[config.mk]
export PLATFORM = asap7
export DESIGN_NAME = do_chu_ky_xung
export DESIGN_NICKNAME = d
export VERILOG_FILES = /design/src/rtl/do_chu_ky_xung.sv
export SDC_FILE = /design/constraint.sdc
export NUM_CORES = 1
export LEC_CHECK = 0
export ABC_AREA = 1
export BUFFER_PORTS_ARGS = -buffer_cell BUFx4_ASAP7_75t_R
export CORE_ASPECT_RATIO = 1.1
export CORE_MARGIN = 1
export CORE_UTILIZATION = 29
export CORNER = TC
export CTS_BUF_LIST = BUFx2_ASAP7_75t_R BUFx4_ASAP7_75t_R BUFx8_ASAP7_75t_R
export DETAILED_ROUTE_END_ITERATION = 10
export MAX_ROUTING_LAYER = M5
export PLACE_DENSITY = 0.46
export SYNTH_ARGS = -nofsm -noshare
export SYNTH_HDL_FRONTEND = slang
export SYNTH_SLANG_ARGS = --single-unit
[constraint.sdc]
# times in ps, capacitances in fF
create_clock -name Clk50MHz -period 360 [get_ports Clk50MHz]
set_input_delay 36 -clock Clk50MHz [delete_from_list [all_inputs] [get_ports Clk50MHz]]
set_output_delay 36 -clock Clk50MHz [all_outputs]
set_load 2 [all_outputs]
[src/rtl/do_chu_ky_xung.sv]
`default_nettype none
// ============================================================================
//  Module   : do_chu_ky_xung
//  Function : Measures the period (rising edge to rising edge) of a slow
//             asynchronous input in Clk50MHz cycles, flags loss of input
//             after TIMEOUT cycles without a rising edge, and optionally
//             measures the high time of the last period.
//  Options  : define DUTY_MEASURE_EN to build the high-time measurement;
//             otherwise HighTime is tied to zero.
//  Revision : 1.0 - initial release
// ============================================================================
module do_chu_ky_xung #(
    parameter int CNT_W   = 24,
    parameter int TIMEOUT = 12_500_000
) (
    input  logic             Clk50MHz,
    input  logic             Rst,
    input  logic             SigIn,
    output logic [CNT_W-1:0] Period,
    output logic             PeriodValid,
    output logic             Timeout,
    output logic [CNT_W-1:0] HighTime
);

    localparam logic [CNT_W-1:0] TIMEOUT_C = CNT_W'(TIMEOUT);
    localparam logic [CNT_W-1:0] ONE_C     = CNT_W'(1);

    typedef enum logic [0:0] {
        IDLE    = 1'b0,
        MEASURE = 1'b1
    } state_t;

    state_t           state;
    state_t           state_next;
    logic [CNT_W-1:0] cnt;
    logic [CNT_W-1:0] cnt_next;
    logic             sync1;
    logic             sync2;
    logic             hist;
    logic             rise;
    logic             fall;
    logic             strobe;
    logic             expire;

    // Two-flop synchronizer for the asynchronous input plus one history flop
    always_ff @(posedge Clk50MHz) begin
        if (Rst) begin
            sync1 <= 1'b0;
            sync2 <= 1'b0;
            hist  <= 1'b0;
        end else begin
            sync1 <= SigIn;
            sync2 <= sync1;
            hist  <= sync2;
        end
    end

    assign rise = sync2 & ~hist;
    assign fall = ~sync2 & hist;

    // State and period counter registers
    always_ff @(posedge Clk50MHz) begin
        if (Rst) begin
            state <= IDLE;
            cnt   <= '0;
        end else begin
            state <= state_next;
            cnt   <= cnt_next;
        end
    end

    // Next-state logic; a rise in the TIMEOUT cycle takes priority over expiry
    always_comb begin
        state_next = state;
        cnt_next   = cnt;
        strobe     = 1'b0;
        expire     = 1'b0;
        case (state)
            IDLE: begin
                cnt_next = '0;
                if (rise) begin
                    state_next = MEASURE;
                    cnt_next   = ONE_C;
                end
            end
            MEASURE: begin
                if (rise) begin
                    strobe   = 1'b1;
                    cnt_next = ONE_C;
                end else if (cnt >= TIMEOUT_C) begin
                    expire     = 1'b1;
                    state_next = IDLE;
                    cnt_next   = '0;
                end else begin
                    cnt_next = cnt + ONE_C;
                end
            end
            default: begin
                state_next = IDLE;
                cnt_next   = '0;
            end
        endcase
    end

    // Result registers: Period and Timeout hold between updates
    always_ff @(posedge Clk50MHz) begin
        if (Rst) begin
            Period      <= '0;
            PeriodValid <= 1'b0;
            Timeout     <= 1'b0;
        end else begin
            PeriodValid <= strobe;
            if (strobe) begin
                Period  <= cnt;
                Timeout <= 1'b0;
            end else if (expire) begin
                Timeout <= 1'b1;
            end
        end
    end

`ifdef DUTY_MEASURE_EN
    logic [CNT_W-1:0] high_cnt;
    logic [CNT_W-1:0] high_latch;
    logic [CNT_W-1:0] high_time;

    // High-time counter: restarts on each rise, captured on the falling
    // edge, and published alongside Period on the strobe. It cannot wrap
    // because MEASURE never lasts longer than TIMEOUT cycles.
    always_ff @(posedge Clk50MHz) begin
        if (Rst) begin
            high_cnt   <= '0;
            high_latch <= '0;
            high_time  <= '0;
        end else begin
            if (rise) begin
                high_cnt <= ONE_C;
            end else if (state == MEASURE && sync2) begin
                high_cnt <= high_cnt + ONE_C;
            end
            if (fall) begin
                high_latch <= high_cnt;
            end
            if (strobe) begin
                high_time <= high_latch;
            end
        end
    end

    assign HighTime = high_time;
`else
    assign HighTime = '0;
`endif

endmodule
`default_nettype wire

== After elaboration in Yosys (flattened, before gate mapping) ==
Index checks and enable logic that the tools add are counted.

* Bits in registers: 54
* Output and inout port bits: 50

* $add $sub $neg: 1
* Magnitude comparators: 1
* Muxes and demuxes: 12
* Bitwise gates (word level): 3
* Reduce and logical (&&, ||, !) cells: 1

{| class="wikitable"
|+ Operators with widths
! kind !! number
|-
| $mux 24 || 2
|-
| $pmux 24 s2 || 1
|-
| $add 24x1->24 const B || 1
|-
| $ge 24x24->1 const B || 1
|-
| $mux 1 || 8
|-
| $not 1->1 || 2
|-
| $pmux 1 s2 || 1
|-
| $reduce_or 2->1 || 1
|-
| $and 1x1->1 || 1
|}

== Logic depth before layout (Yosys ltp) ==
Gate-level depths: netlist of run 1.

* Depth after elaboration: 5
* Depth in mapped cells: 9
* Gate-level depth less buffers: 8

== Worst setup path after synthesis of run 1 ==
No wires, ideal clock.

* Path type: reg2reg
* Start point: reg cnt[17]
* End point: reg cnt[19]
* Arrival time: 242.8 ps
* Required time: 339.7 ps
* Path slack: 96.9 ps
* Cell stages (with the launch flop): 10
* Period minus slack after synthesis: 263.1 ps
* Cell sequence: DFFHQNx1 NOR2x2 NAND2x2 OAI21x1 NAND2x1 OAI21x1 NOR2x2 BUFx12f OAI21x1 NOR2x2

* Word-level cells in the longest chain between the ends: 4
* Elaborated cells on any way between the ends: 5
* Those cells by class: add/sub: 1; order compare: 1; mux: 3

{| class="wikitable"
|+ RTL lines
! item !! RTL line !! RTL
|-
| start: declaration || 35 || <nowiki>logic [CNT_W-1:0] cnt;</nowiki>
|-
| start signal: assignment || 68 || <nowiki>cnt <= cnt_next;</nowiki>
|-
| $add 24x1->24 / $ge 24x24->1 (equally long branches) || 95, 90 ||
|-
| $mux 24 * || 90 || <nowiki>end else if (cnt >= TIMEOUT_C) begin</nowiki>
|-
| $mux 24 * || 87 || <nowiki>if (rise) begin</nowiki>
|-
| $pmux 24 s2 * || 78 || <nowiki>case (state)</nowiki>
|}

Every way passes the cells marked *; elsewhere a longest branch is shown, timed or not.
A chain may end at the register's enable or synchronous reset.

== Final worst setup path of run 1 ==
* Start point: reg cnt[17]
* End point: reg cnt[7]

* Word-level cells in the longest chain between the ends: 4

{| class="wikitable"
|+ RTL lines
! item !! RTL line
|-
| $ge 24x24->1 || 90
|-
| $mux 24 || 90
|-
| $mux 24 || 87
|-
| $pmux 24 s2 || 78
|}

No other way between the ends.

==> results of run 1 <==
## power by group through the flow
stage                     Sequential [W]  Combinational (W)   Clock, W
after detailed placement        0.000186          0.0000101          0
after global placement          0.000186          0.0000101          0
after floorplan                 0.000185          0.0000142          0
final                           0.000178          0.0000105  0.0000875
after global routing            0.000178          0.0000114  0.0000957
after CTS                       0.000178          0.0000105  0.0000911
## per-layer routing
| layer | GRT usage [%] | part of all wire [%] |
|---|---|---|
| M4 | 1.54 | 5.5 |
| M2 | 10.1 | 43 |
| M7 | - | 0 |
| M6 | - | 0 |
| M5 | 2.13 | 5.2 |
| M3 | 8.74 | 46 |
## layout make-up
type / instances / area (um^2) / area share (%)
Clock buffer: 6 / 0.685 / 1.56
Tap cell: 88 / 2.57 / 5.84
Timing Repair Buffer: 31 / 3.09 / 7.04
Sequential cell: 54 / 15.7 / 35.8
Tie cell: 24 / 1.05 / 2.39
Inverter: 65 / 2.86 / 6.51
Multi-Input combinational cell: 149 / 17.9 / 40.8
## final timing paths
kind	slack, ps	cells after the start	endpoint
setup / recovery	71	8	cnt[7]
hold reg to reg	48	1	sync2
hold / removal	8	3	cnt[0]
setup reg to reg	71	8	cnt[7]
## critical path, cell delays in order, from the launching register on
cell and delay (ps):
DFFHQNx1_ASAP7_75t_R 71, NOR2x2_ASAP7_75t_R 25, NAND2x2_ASAP7_75t_R 19, OAI21x1_ASAP7_75t_R 13, NAND2x1_ASAP7_75t_R 16, OAI21x1_ASAP7_75t_R 23, NOR2x2_ASAP7_75t_R 24, BUFx3_ASAP7_75t_R 44
AND3x4_ASAP7_75t_R 36
## kinds of logic after synthesis
kind of cell	after synthesis	share of synthesized area, %
AOI/OAI and AO/OA	48	14.9
xor gates and xnor gates	5	2.09
buffers and inverters	95	13.6
DFF	54	40.3
other	1	0.112
and+or+nand+nor	96	29.0
## cell usage in the layout (no fill, tap or decap), drive strengths merged
| master | n |
|---|---|
| INV | 65 |
| DFFHQN | 54 |
| BUF | 37 |
| NOR2 | 35 |
| AO22 | 24 |
| TIELO | 24 |
| NAND2 | 19 |
| AND3 | 14 |
| NAND3 | 11 |
| AND2 | 10 |
| OAI21 | 9 |
| AOI21 | 9 |
| XOR2 | 5 |
| OR3 | 3 |
| OA21 | 3 |
| AO21 | 3 |
| NOR3 | 3 |
| AND4 | 1 |
## synth_stat cells
cell type             number
INVx1_ASAP7_75t_R         64
OA21x2_ASAP7_75t_R         3
BUFx12f_ASAP7_75t_R        1
NOR2x2_ASAP7_75t_R         5
OR3x1_ASAP7_75t_R          3
AND4x1_ASAP7_75t_R         1
AO21x1_ASAP7_75t_R         3
AND3x1_ASAP7_75t_R         6
INVx2_ASAP7_75t_R          1
OAI21x1_ASAP7_75t_R        9
NAND3x1_ASAP7_75t_R        9
AND2x2_ASAP7_75t_R         9
BUFx2_ASAP7_75t_R         28
NAND2x1_ASAP7_75t_R       18
NAND2x2_ASAP7_75t_R        1
XOR2x2_ASAP7_75t_R         4
NOR2x1_ASAP7_75t_R        30
AND2x4_ASAP7_75t_R         1
AOI21x1_ASAP7_75t_R        9
TIELOx1_ASAP7_75t_R        1
DFFHQNx1_ASAP7_75t_R      54
BUFx6f_ASAP7_75t_R         1
NAND3x2_ASAP7_75t_R        2
NOR3x1_ASAP7_75t_R         1
AO22x1_ASAP7_75t_R        24
NOR3x2_ASAP7_75t_R         2
AND3x4_ASAP7_75t_R         8
XOR2x1_ASAP7_75t_R         1
## through the flow
step                hold WS (ps)  power [W]  setup WS, ps
global placement            48.3   0.000196          71.0
CTS                         5.17   0.000280          70.2
global route                3.86   0.000285          59.7
finish                      7.95   0.000276          71.1
detailed placement          48.9   0.000196          68.2
floorplan                   30.7   0.000200          96.9
## flip-flops by register name (all words and copies together) (netlist names)
signal,cells
Period,24
cnt,24
PeriodValid,1
Timeout,1
hist,1
state,1
sync1,1
sync2,1
## timing repair
item | CTS | global route
endpoints found under the hold margin | 4 | 0
setup buffers | 0 | 0
resized for setup | 0 | 0
hold buffers | 2 | 0
==> results list, run 1 <==
* Internal portion of total power: between 0.0002 and 0.00025 W
- The congestion estimate from routability-driven global placement came to between 0.5 and 0.6.
- Headroom to the max-slew limit came out at between 50% and 60%.
- Max-cap violations in this run came to 0.
- The H-tree was split into 2 levels.
- Critical Path Fanout Max: 14
- TritonCTS built the clock tree.
* Std cell rows: 44
- Final-report max-slew violation count: 0
* Top cells by area, synth: DFFHQNx1_ASAP7_75t_R 40%, AO22x1_ASAP7_75t_R 8.1%, INVx1_ASAP7_75t_R 7.2%
- In the final layout, the share of cells above drive strength 1 is approximately 22%.
- Mean cell area of the mapped netlist: between 0.1 and 0.15 um^2
- On the final layout, the worst clock skew is 3.67 ps.
- RSZ-0062 raised after global routing: false
- Min cycle time layout: 289 ps
- The clock reaches the later pin of the worst-skew pair after 59 ps.
* Clock buffer depth: 2
- Initial standard-cell utilization of the core: 29.8%
* Count of endpoints failing hold in the final timing report: 0
- Timing would allow up to around 3500 MHz.
- Area of the die: approximately 190 um^2
- Counting flops and latches in the post-synthesis netlist gives 54.
* Share of the core filled with cells: roughly a third
- Maximum number of pins on one net before global-route repair: 26
- Global-route wire length before repair: 1070 um
* Outcome: finished clean
* Number of buffer cells added on primary ports: 28
- Clock tree synthesis found a total of 54 sinks.
- Synthesis-to-layout area growth: 12.6%
* Area share of the leading cell type in the synthesized netlist: between 40% and 50%
- Critical path startpoint category: flip-flop
- In this run the static leakage power is roughly 37 nW.
- Antenna Cells: 0
* Clock network power share: 31.7%
- GRT Residual Overflow: 0
* Die width: 13.1 um
- Proportion of synthesized chip area in sequential cells: roughly 40%
- Net switching is roughly 22% of the power.
* DRC: 0
- After synthesis the cells add up to 39.0 um^2.
* Worst vdd ir: ~1600 uV
- Reg clk slew, reported paths: ~28 ps
- The worst setup path is captured at a flip-flop.
* Min-delay worst type: in -> reg
- Synthesis handed over a netlist of around 300 instances.
- Category of the critical setup timing path: reg -> reg
- Detail Route M3 WL: roughly 300 um
- Total negative slack for setup checks: 0 ps
- Die extent in y: 14.2 um
* Pre-Repair DR Iteration Count: 2
- Comb pwr share: around 3.8%
* M2 layer wirelength in the final routing: approximately 290 um
- After the first detailed-routing iteration, the DRC count stood at 34.
* Netlist cell types: 28
* Hold path start: Rst
- The final layout contains routed wiring with a total length of 656 um.
- In this run the count of I/O pins placed on the die edge is 53.
* Overall Global Routing Usage: around 6.0%
- Dpl cells: 409
- For this run, the number of Yosys warnings is 1.
* CTS root buf: BUFx4_ASAP7_75t_R
- For the worst setup path, the data arrival time is roughly 340 ps.
- R2R Path Start: cnt[17]
- Filler Cells Inserted: 647
* Routed length on M4: between 30 and 40 um
* Dpl hpwl: ~500 um
- Number of global-route vias before repair: roughly 2300
* Required time at the worst-slack endpoint: approximately 410 ps
* Via count of the routed design: roughly 2200
* Startpoint of the worst setup timing path: cnt[17]
* CTS buffer count: 5
* Cell Area, Placed: roughly 43 um^2
- Post-synthesis cell type with the largest combined area: DFFHQNx1_ASAP7_75t_R
* Flop pwr share: roughly 65%
- Using the TritonRoute via totals, the vias-per-cell ratio works out to about 5.4.
* PD cells: about 6300 nW/um^2
- Dividing the detail-routed wire length by the instance count gives 1.57 um.
- Net Switching: a little over 0.00006 W
- The total area inside the core boundary comes to approximately 130 um^2.
- The net count of the finished layout is 333.
* Final standard cell count with taps included and fillers excluded: between 400 and 500
* Number of antenna-violating nets in the routed design: 0
- For the pin with the worst max-slew slack, the measured transition is ~140 ps.
- Dividing the final minimum period by the clock period gives 80.3%.
- Setup violations remaining at the end of the flow were counted as 0.
* Final Cell Area: roughly 44 um^2
(Power assumes the default switching activity.)
==> run 2: changes to the inputs <==
--- a/config.mk
+++ b/config.mk
@@ -5,7 +5,7 @@
 export SDC_FILE = /design/constraint.sdc
 export NUM_CORES = 1
 export LEC_CHECK = 0
-export ABC_AREA = 1
+export ABC_AREA = 0
 export BUFFER_PORTS_ARGS = -buffer_cell BUFx4_ASAP7_75t_R
 export CORE_ASPECT_RATIO = 1.1
 export CORE_MARGIN = 1
==> constraint.sdc (replaced) <==
# times in ps, capacitances in fF
create_clock -name Clk50MHz -period 283 [get_ports Clk50MHz]
set_input_delay 28.3 -clock Clk50MHz [delete_from_list [all_inputs] [get_ports Clk50MHz]]
set_output_delay 28.3 -clock Clk50MHz [all_outputs]
set_load 2 [all_outputs]
==> run 2 against run 1 <==
Synthesized cell count fell by 15%. Sequential power rose by 27%. Global-route usage up 0.16 points. Cell area is 6.5% lower. Count of clock-buffer cells in the layout did not move. Core utilization rose by 1.2 points. Final cell count down 8.4%. Worst hold slack got worse by 1.1 ps. Highest routed layer unchanged. Wire length down 4.6%. Largest power group unchanged.
==> results list, run 2 <==
- The all-layer global routing usage is 6.14% (+0.16 points).
- The count of pins over their slew limit was 0 (unchanged).
* Dpl hpwl: 453 um (-10%)
- The peak clock frequency supported by timing is 3680 MHz (+6.4%).
* Reg clk slew, reported paths: 32 ps (+4 ps)
* Die width: 12.5 um (-4.7%)
- Depth of the worst register-to-register path: 4 (-4)
* RSZ-0062 raised after global routing: false
- M2 layer wirelength in the final routing: 263 um (-7.7%)
- Weighted congestion at the end of routability-driven global placement: 0.554 (+2.8%)
* Simple logic cell fraction of the synthesized area: 19.2% (-9.8 points)
- Pre-Repair DR Iteration Count: 4 (+2)
- The proportion of power drawn by combinational gates was 4.1% (+0.3 points).
* Global-route wire length before repair: 1010 um (-5.5%)
- Min cycle time layout: 272 ps (-17.3 ps)
* Initial standard-cell utilization of the core: 29.5% (-0.33 points)
* Netlist cell types: 31 (+11%)
* Number of setup buffers added after CTS: 0 (unchanged)
* Detail Route M3 WL: 290 um (-3.0%)
- The largest registers in the layout are Period (24), cnt (24).
- The count of max-cap constraint violations is 0 (unchanged).
- The number of global-route vias before repair came to 2139 (-5.0%).
- Yosys attributes the largest share of cell area to DFFHQNx1_ASAP7_75t_R 45%, OAI22x1_ASAP7_75t_R 10%, BUFx2_ASAP7_75t_R 7.1%.
- After detailed routing, no signal wire sits above M5.
- Worst vdd ir: 3060 uV (+89%)
* Count of endpoints failing hold in the final timing report: 0 (unchanged)
- The number of DRC violations after detailed routing was 0 (unchanged).
* Depth of the CTS H-tree: 2 (unchanged)
- The final net count came to 300 (-9.9%).
* Gates resized, CTS repair: 0 (unchanged)
- Top-Level Pins: 53 (unchanged)
- The worst-margin pin slew was 92.6 ps (-50.9 ps).
- The number of buffer and inverter instances along the worst setup path came to 0 (-1).
* GRT Residual Overflow: 0 (unchanged)
- The fraction of synthesized cell area taken by the top area cell type came to 45.2% (+4.8 points).
* Total negative slack for setup checks: 0 ps (unchanged)
- The flow ran to the end, and the final reports show no timing, DRC or antenna violations.
* Clock network power share: 34.2% (+2.5 points)
* Proportion of synthesized chip area in sequential cells: 45.2% (+4.8 points)
- The average instance area after synthesis was 0.137 um^2 (+4.7%).
- Critical path startpoint category: flip-flop
* Post-detailed-routing wire length: 626 um (-4.6%)
- Via-per-instance ratio: 5.75 (+7.4%)
- The tightest min-delay check is of the in -> reg type.
- The stage delay of the slowest cell on the critical path was 68 ps (-3 ps).
- The height of the die came to 13.5 um (-4.7%).
- Adder and majority gate portion of the synthesized area: 0% (unchanged)
- The worst slack on hold paths is 6.84 ps (-1.10 ps).
- Compound-Gate Fraction of Synth Area: 19.2% (+4.3 points)
* Area share of xor/xnor cells in the synthesized design: 2.30% (+0.21 points)
* Via count of the routed design: 2196 (-1.6%)
* Cell leakage power: 38.3 nW (+2.7%)
- Async set-reset flop share out of synthesis: 0% (unchanged)
- The gate count of the mapped netlist came to 255 (-15%).
* Instance count along the most critical hold path: 3 (unchanged)
- The worst-case clock skew was 4.10 ps (+0.431 ps).
- The detailed-route wire length per cell is 1.64 um (+4.2%).
- Critical Path Fanout Max: 12 (-2)
- Compared with the post-synthesis result, the final layout area differs by 17.9%.
- Core Footprint: 118 um^2 (-9.7%)
- Clock Sinks: 54 (unchanged)
* Number of design-rule violations left by the first detailed-router iteration: 22 (-35%)
* Most common library cell in the layout ignoring fill and taps: DFFHQNx1_ASAP7_75t_R
- The cell area after technology mapping is 34.9 um^2 (-11%).
* Nature of the critical path endpoint: flip-flop
- The count of input and output buffers is 28 (unchanged).
- The cell row count is 42 (-4.5%).
- Fraction of power spent switching nets: 24.2% (+1.9 points)
- The number of clock buffers inserted by TritonCTS is 5 (unchanged).
* Delay-heaviest family, CP: simple AND/OR/NAND/NOR gates
- Dpl cells: 371 (-9.3%)
- The critical path data required time was 341 ps (-67 ps).
- Sorting the synthesized cells by how often they occur yields 54 x DFFHQNx1_ASAP7_75t_R, 42 x INVx1_ASAP7_75t_R, 34 x BUFx2_ASAP7_75t_R.
* Category of the critical setup timing path: reg -> reg
- CTS placed an instance of BUFx4_ASAP7_75t_R at the clock tree root.
- Routed length on M4: 36 um (unchanged)
- Logic depth of the worst setup path including buffers: 4 (-4)
* Clock buffer depth: 2 (unchanged)
* Commonest non-fill, non-tap cells in the layout: 54 x DFFHQNx1_ASAP7_75t_R, 42 x INVx1_ASAP7_75t_R, 33 x BUFx4_ASAP7_75t_R
- Area of the die: 168 um^2 (-9.2%)
- Share of the core filled with cells: 34.8% (+1.2 points)
- The critical path data arrival time was 329 ps (-7 ps).
* Flop pwr share: 61.7% (-2.8 points)
- Combinational family with the most area after synthesis: compound AO/OA/AOI/OAI gates
- Slowest cell on the critical path: OR3x1_ASAP7_75t_R
- Crit path cell chain: OR5x1, OR3x1, OR4x2, AND4x1
- In the synthesized netlist the dominant register cell turns out to be DFFHQNx1_ASAP7_75t_R.
- In the post-synthesis netlist, the cell with the most instances is DFFHQNx1_ASAP7_75t_R.
- The latest clock arrival within the worst-skew pair was 60 ps (+2 ps).
- The antenna diode instance count came to 0 (unchanged).
- The tightest slew margin relative to the limit was 71.1% (+16 points).
- The maximum number of pins on one net before global-route repair was 26 (unchanged).
- The synthesized design spends more area on one cell type than any other, namely DFFHQNx1_ASAP7_75t_R.
- Clock tree from TritonCTS: done
- The flop and latch count out of synthesis came to 54 (unchanged).
- The count of synthesis-stage warnings from yosys came to 1 (unchanged).
* Final standard cell count with taps included and fillers excluded: 382 (-8.4%)
- Fraction of layout cells with a size suffix above 1: 30.5% (+8.3 points)
- The count of nets left with antenna violations after detail routing came to 0 (unchanged).
- The cell-internal power was 0.000277 W (+29%).
* PD cells: 8910 nW/um^2 (+42%)
- Final number of setup-violating endpoints: 0 (unchanged)
- The quantity of hold-fixing buffers added after cts is 3 (+1).
* Net Switching: 0.0000887 W (+44%)
- Fin crit share: 96.0% (+16 points)
-- run 2: cell count changes after synthesis, moves of 7 or more --
cell | previous run | this run
AO22x1_ASAP7_75t_R | 24 | 0
AND2x2_ASAP7_75t_R | 9 | 2
OR3x1_ASAP7_75t_R | 3 | 12
INVx1_ASAP7_75t_R | 64 | 42
AND4x1_ASAP7_75t_R | 1 | 11
NAND3x1_ASAP7_75t_R | 9 | 0
NOR2x1_ASAP7_75t_R | 30 | 5
OAI22x1_ASAP7_75t_R | 0 | 25
AND3x4_ASAP7_75t_R | 8 | 0
NAND2x1_ASAP7_75t_R | 18 | 6
AOI21x1_ASAP7_75t_R | 9 | 0
AND4x2_ASAP7_75t_R | 0 | 7
-- run 2: per-layer routing --
metal	global-route usage, %	up-vias
M4	1.74	34
M6	-	0
M1	-	906
M7	-	-
M3	8.76	88
M2	10.4	1168
M5	2.30	0
-- run 2: power by group through the flow --
stage          registers [W]  logic [W]  clock network (W)
2_1_floorplan       0.000236  0.0000170                  0
3_3_place_gp        0.000236  0.0000143                  0
3_5_place_dp        0.000236  0.0000142                  0
4_1_cts             0.000226  0.0000149           0.000129
5_1_grt             0.000226  0.0000160           0.000135
6_report            0.000226  0.0000150           0.000125
-- run 2: tightest hold or removal path: cells and delay by family --
kind / cells / cell delay, ps
AND/OR/NAND/NOR: 1 / 18
buffers and inverters: 2 / 38
-- run 2: final timing paths --
| check | startpoint | to | slack [ps] |
|---|---|---|---|
| setup / recovery | cnt[4] | cnt[18] | 11 |
| hold / removal | SigIn | sync1 | 7 |
| setup reg to reg | cnt[4] | cnt[18] | 11 |
| hold reg to reg | sync1 | sync2 | 48 |
-- run 2: area by class of cell --
type                            instances  area (um^2)
Multi-Input combinational cell        119         14.2
Tie cell                               24         1.05
Fill cell                             595         77.1
Inverter                               42         1.84
Clock buffer                            6        0.685
Sequential cell                        54         15.7
Timing Repair Buffer                   51         4.94
Clock inverter                          2        0.204
Tap cell                               84         2.45
-- run 2: kinds of logic after synthesis --
logic type / count (synthesis)
DFF: 54
and+or+nand+nor: 67
AOI/OAI and AO/OA: 47
xor gates and xnor gates: 5
other: 1
buffers and inverters: 81
-- run 2: metrics by stage --
stage          total power (W)  setup WS (ps)  cell area [um^2]
2_1_floorplan         0.000253           17.2              35.9
5_1_grt               0.000376           1.68              41.1
6_report              0.000366           11.4              41.1
3_5_place_dp          0.000250           17.6              40.0
4_1_cts               0.000370           13.0              41.1
3_3_place_gp          0.000250           20.0              40.0
==> run 3: changes to the inputs <==
--- a/config.mk
+++ b/config.mk
@@ -7,7 +7,7 @@
 export LEC_CHECK = 0
 export ABC_AREA = 0
 export BUFFER_PORTS_ARGS = -buffer_cell BUFx4_ASAP7_75t_R
-export CORE_ASPECT_RATIO = 1.1
+export CORE_ASPECT_RATIO = 0.75
 export CORE_MARGIN = 1
 export CORE_UTILIZATION = 29
 export CORNER = TC
==> constraint.sdc (replaced) <==
# times in ps, capacitances in fF
create_clock -name Clk50MHz -period 283 [get_ports Clk50MHz]
set_input_delay 28.3 -clock Clk50MHz [delete_from_list [all_inputs] [get_ports Clk50MHz]]
set_output_delay 28.3 -clock Clk50MHz [all_outputs]
set_load 1 [all_outputs]
==> run 3 against run 2 <==
Combinational power fell by 13%. Die area grew 0.25%. Non-clock buffer count grew 2. Wire length up 1.3%. Critical path type unchanged. Sequential share of layout area rose by 0.44 points. Critical endpoint is now cnt[0]. Worst hold slack better by 0.17 ps. Largest cell class unchanged. Via count increased by 0.82%. Global-route usage about the same. Clock power fell by 3%. Worst setup slack better by 1.5 ps. Power down 1.6%. Register-to-register slack is essentially flat. Highest routed layer unchanged.
==> results list, run 3 (synthesis results as in run 2) <==
- Outcome: finished clean
- The root buffer cell chosen for the clock tree is BUFx4_ASAP7_75t_R.
* Layout net count: 302 (+0.67%)
- The worst-margin pin slew is 95.6 ps (+3.05 ps).
* Cell leakage power: 38.2 nW (-0.24%)
- The initial standard-cell utilization of the core is 30.2% (+0.68 points).
* Min cycle time layout: 270 ps (-1.45 ps)
- The height of the die is 11.5 um (-15%).
- Depth of the CTS H-tree: 2 (unchanged)
* Commonest non-fill, non-tap cells in the layout: 54 x DFFHQNx1_ASAP7_75t_R, 42 x INVx1_ASAP7_75t_R, 33 x BUFx4_ASAP7_75t_R
- Min-Delay Endpoint: sync1
- Top Layer Used: M5
* Maximum clock rate: 3700 MHz (+0.54%)
- The path depth of the worst reg2reg path is 5 (+1).
- Hold path start: SigIn
- Hold WS: 7.01 ps (+0.165 ps)
* Regs by FF count: Period (24), cnt (24)
- Number of buffer cells added on primary ports: 28 (unchanged)
* Worst vdd ir: 1960 uV (-36%)
- The quantity of hold-fixing buffers added after cts came to 3 (unchanged).
- The worst register-to-register path begins at cnt[19].
- Core Footprint: 116 um^2 (-2.3%)
- Synthesis-to-layout area growth: 16.5%
- The buffers inserted during post-CTS setup optimization was 0 (unchanged).
- Reg clk slew, reported paths: 30 ps (about the same)
* R2R Setup Slk: 13 ps (about the same)
- Dpl cells: 357 (-3.8%)
* Nature of the critical path endpoint: flip-flop
- The largest buffer count on any clock path came to 2 (unchanged).
* Clock tree from TritonCTS: done
- CTS buffer count: 5 (unchanged)
* Number of design-rule violations left by the first detailed-router iteration: 42 (+91%)
- Instance count along the most critical hold path: 3 (unchanged)
- Critical Path AT: 326 ps (-3 ps)
- The all-layer global routing usage is 6.18% (+0.047 points).
* Fraction of layout cells with a size suffix above 1: 31.0% (+0.46 points)
- Final-report max-slew violation count: 0 (unchanged)
* Routed length on M4: 42 um (+17%)
- The count of boundary I/O pins came to 53 (unchanged).
- DRC: 0 (unchanged)
* Gates resized, CTS repair: 0 (unchanged)
- Final standard cell count with taps included and fillers excluded: 368 (-3.7%)
- Weighted congestion at the end of routability-driven global placement: 0.548 (-1.1%)
- PD cells: 8870 nW/um^2 (-0.42%)
- Leaving out fill and tap cells, the most frequent cell in the layout is DFFHQNx1_ASAP7_75t_R.
- The worst setup path is of the reg -> reg kind.
- Global-route wire length before repair: 1020 um (+1.2%)
* Std cell rows: 34 (-19%)
- Number of global-route vias before repair: 2144 (+0.23%)
* Maximum number of pins on one net before global-route repair: 25 (-3.8%)
- Area of the die: 169 um^2 (+0.25%)
- The final worst-path cycle share is 95.5% (-0.51 points).
* Clock insertion delay at the later pin of the skew report: 60 ps (about the same)
- The number of vias per cell was 6.02 (+4.7%).
- The first-pass iteration count of the detailed router is 2 (-2).
- The die width is 14.7 um (+18%).
- The maximum fanout encountered on the critical timing path came to 13 (+1).
- RSZ-0062 raised after global routing: false
* Wirelength per Cell: 1.72 um (+5.1%)
- The number of inserted filler cells in the final layout is 562 (-5.5%).
- Antenna Cells: 0 (unchanged)
* Dpl hpwl: 474 um (+4.6%)
- The TritonCTS sink count came to 54 (unchanged).
- The routed length on M3 came to 251 um (-13%).
* Via count of the routed design: 2214 (+0.82%)
- Post-detailed-routing wire length: 634 um (+1.3%)
- Count of endpoints failing hold in the final timing report: 0 (unchanged)
- In this run the critical register-to-register path is captured at cnt[0].
- Maxcap violations: 0 (unchanged)
* Min-delay worst type: in -> reg
- The sum of negative setup slack came to 0 ps (unchanged).
- Worst max-slew margin expressed relative to the limit: 70.1% (-0.95 points)
- The total grt overflow was 0 (unchanged).
- The count of nets left with antenna violations after detail routing is 0 (unchanged).
- Final number of setup-violating endpoints: 0 (unchanged)
- M2 layer wirelength in the final routing: 315 um (+20%)
* Required time at the worst-slack endpoint: 339 ps (-2 ps)
* Critical path startpoint category: flip-flop
- The worst-case clock skew is 4.01 ps (-0.0865 ps).
-- run 3: cell types whose count changed in the layout (fill, tap and decap cells not counted), sizes merged --
cell  previous run  this run
BUF             57        59
-- run 3: critical path: stages (launching register included) --
cell and delay [ps]:
DFFHQNx1_ASAP7_75t_R 71, OR4x1_ASAP7_75t_R 43, OR5x1_ASAP7_75t_R 46, OA22x2_ASAP7_75t_R 34
BUFx3_ASAP7_75t_R 31, AO32x1_ASAP7_75t_R 40
-- run 3: metrics by stage --
stage | power, W | cell area, um^2 | utilization (%) | setup WS, ps
6_report | 0.000360 | 40.6 | 35.2 | 12.9
3_5_place_dp | 0.000248 | 39.6 | 34.3 | 18.9
2_1_floorplan | 0.000251 | 35.9 | - | 17.2
3_3_place_gp | 0.000248 | 39.6 | 34.3 | 14.8
4_1_cts | 0.000362 | 40.6 | 35.2 | 14.4
5_1_grt | 0.000369 | 40.6 | 35.2 | 7.01
-- run 3: power by group --
group	switching, W	internal, W	total, W
Combinational	0.00000935	0.00000371	0.0000131
Sequential	0.000000634	0.000225	0.000226
Clock	0.0000743	0.0000471	0.000121
Total	0.0000843	0.000276	0.000360
-- run 3: worst max-delay path by stage --
stage | start | endpoint | cells past startpoint
5_1_grt | cnt[19] | cnt[0] | 5
3_3_place_gp | cnt[19] | cnt[0] | 5
4_1_cts | cnt[19] | cnt[0] | 5
3_5_place_dp | cnt[3] | cnt[15] | 4
6_report | cnt[19] | cnt[0] | 5
2_1_floorplan | cnt[0] | cnt[10] | 5
-- run 3: final cells by class --
class,count,area [um^2],share of cell area (%)
Tap cell,68,1.98,4.88
Sequential cell,54,15.7,38.8
Multi-Input combinational cell,119,14.2,34.9
Timing Repair Buffer,53,5.00,12.3
Tie cell,24,1.05,2.58
Clock buffer,6,0.685,1.69
Inverter,42,1.84,4.52
Clock inverter,2,0.146,0.359
-- run 3: routing by layer --
layer,up-vias,GRT usage [%]
M7,-,-
M6,0,-
M5,0,1.63
M4,38,1.98
M3,96,7.76
M2,1170,12.1
M1,910,-
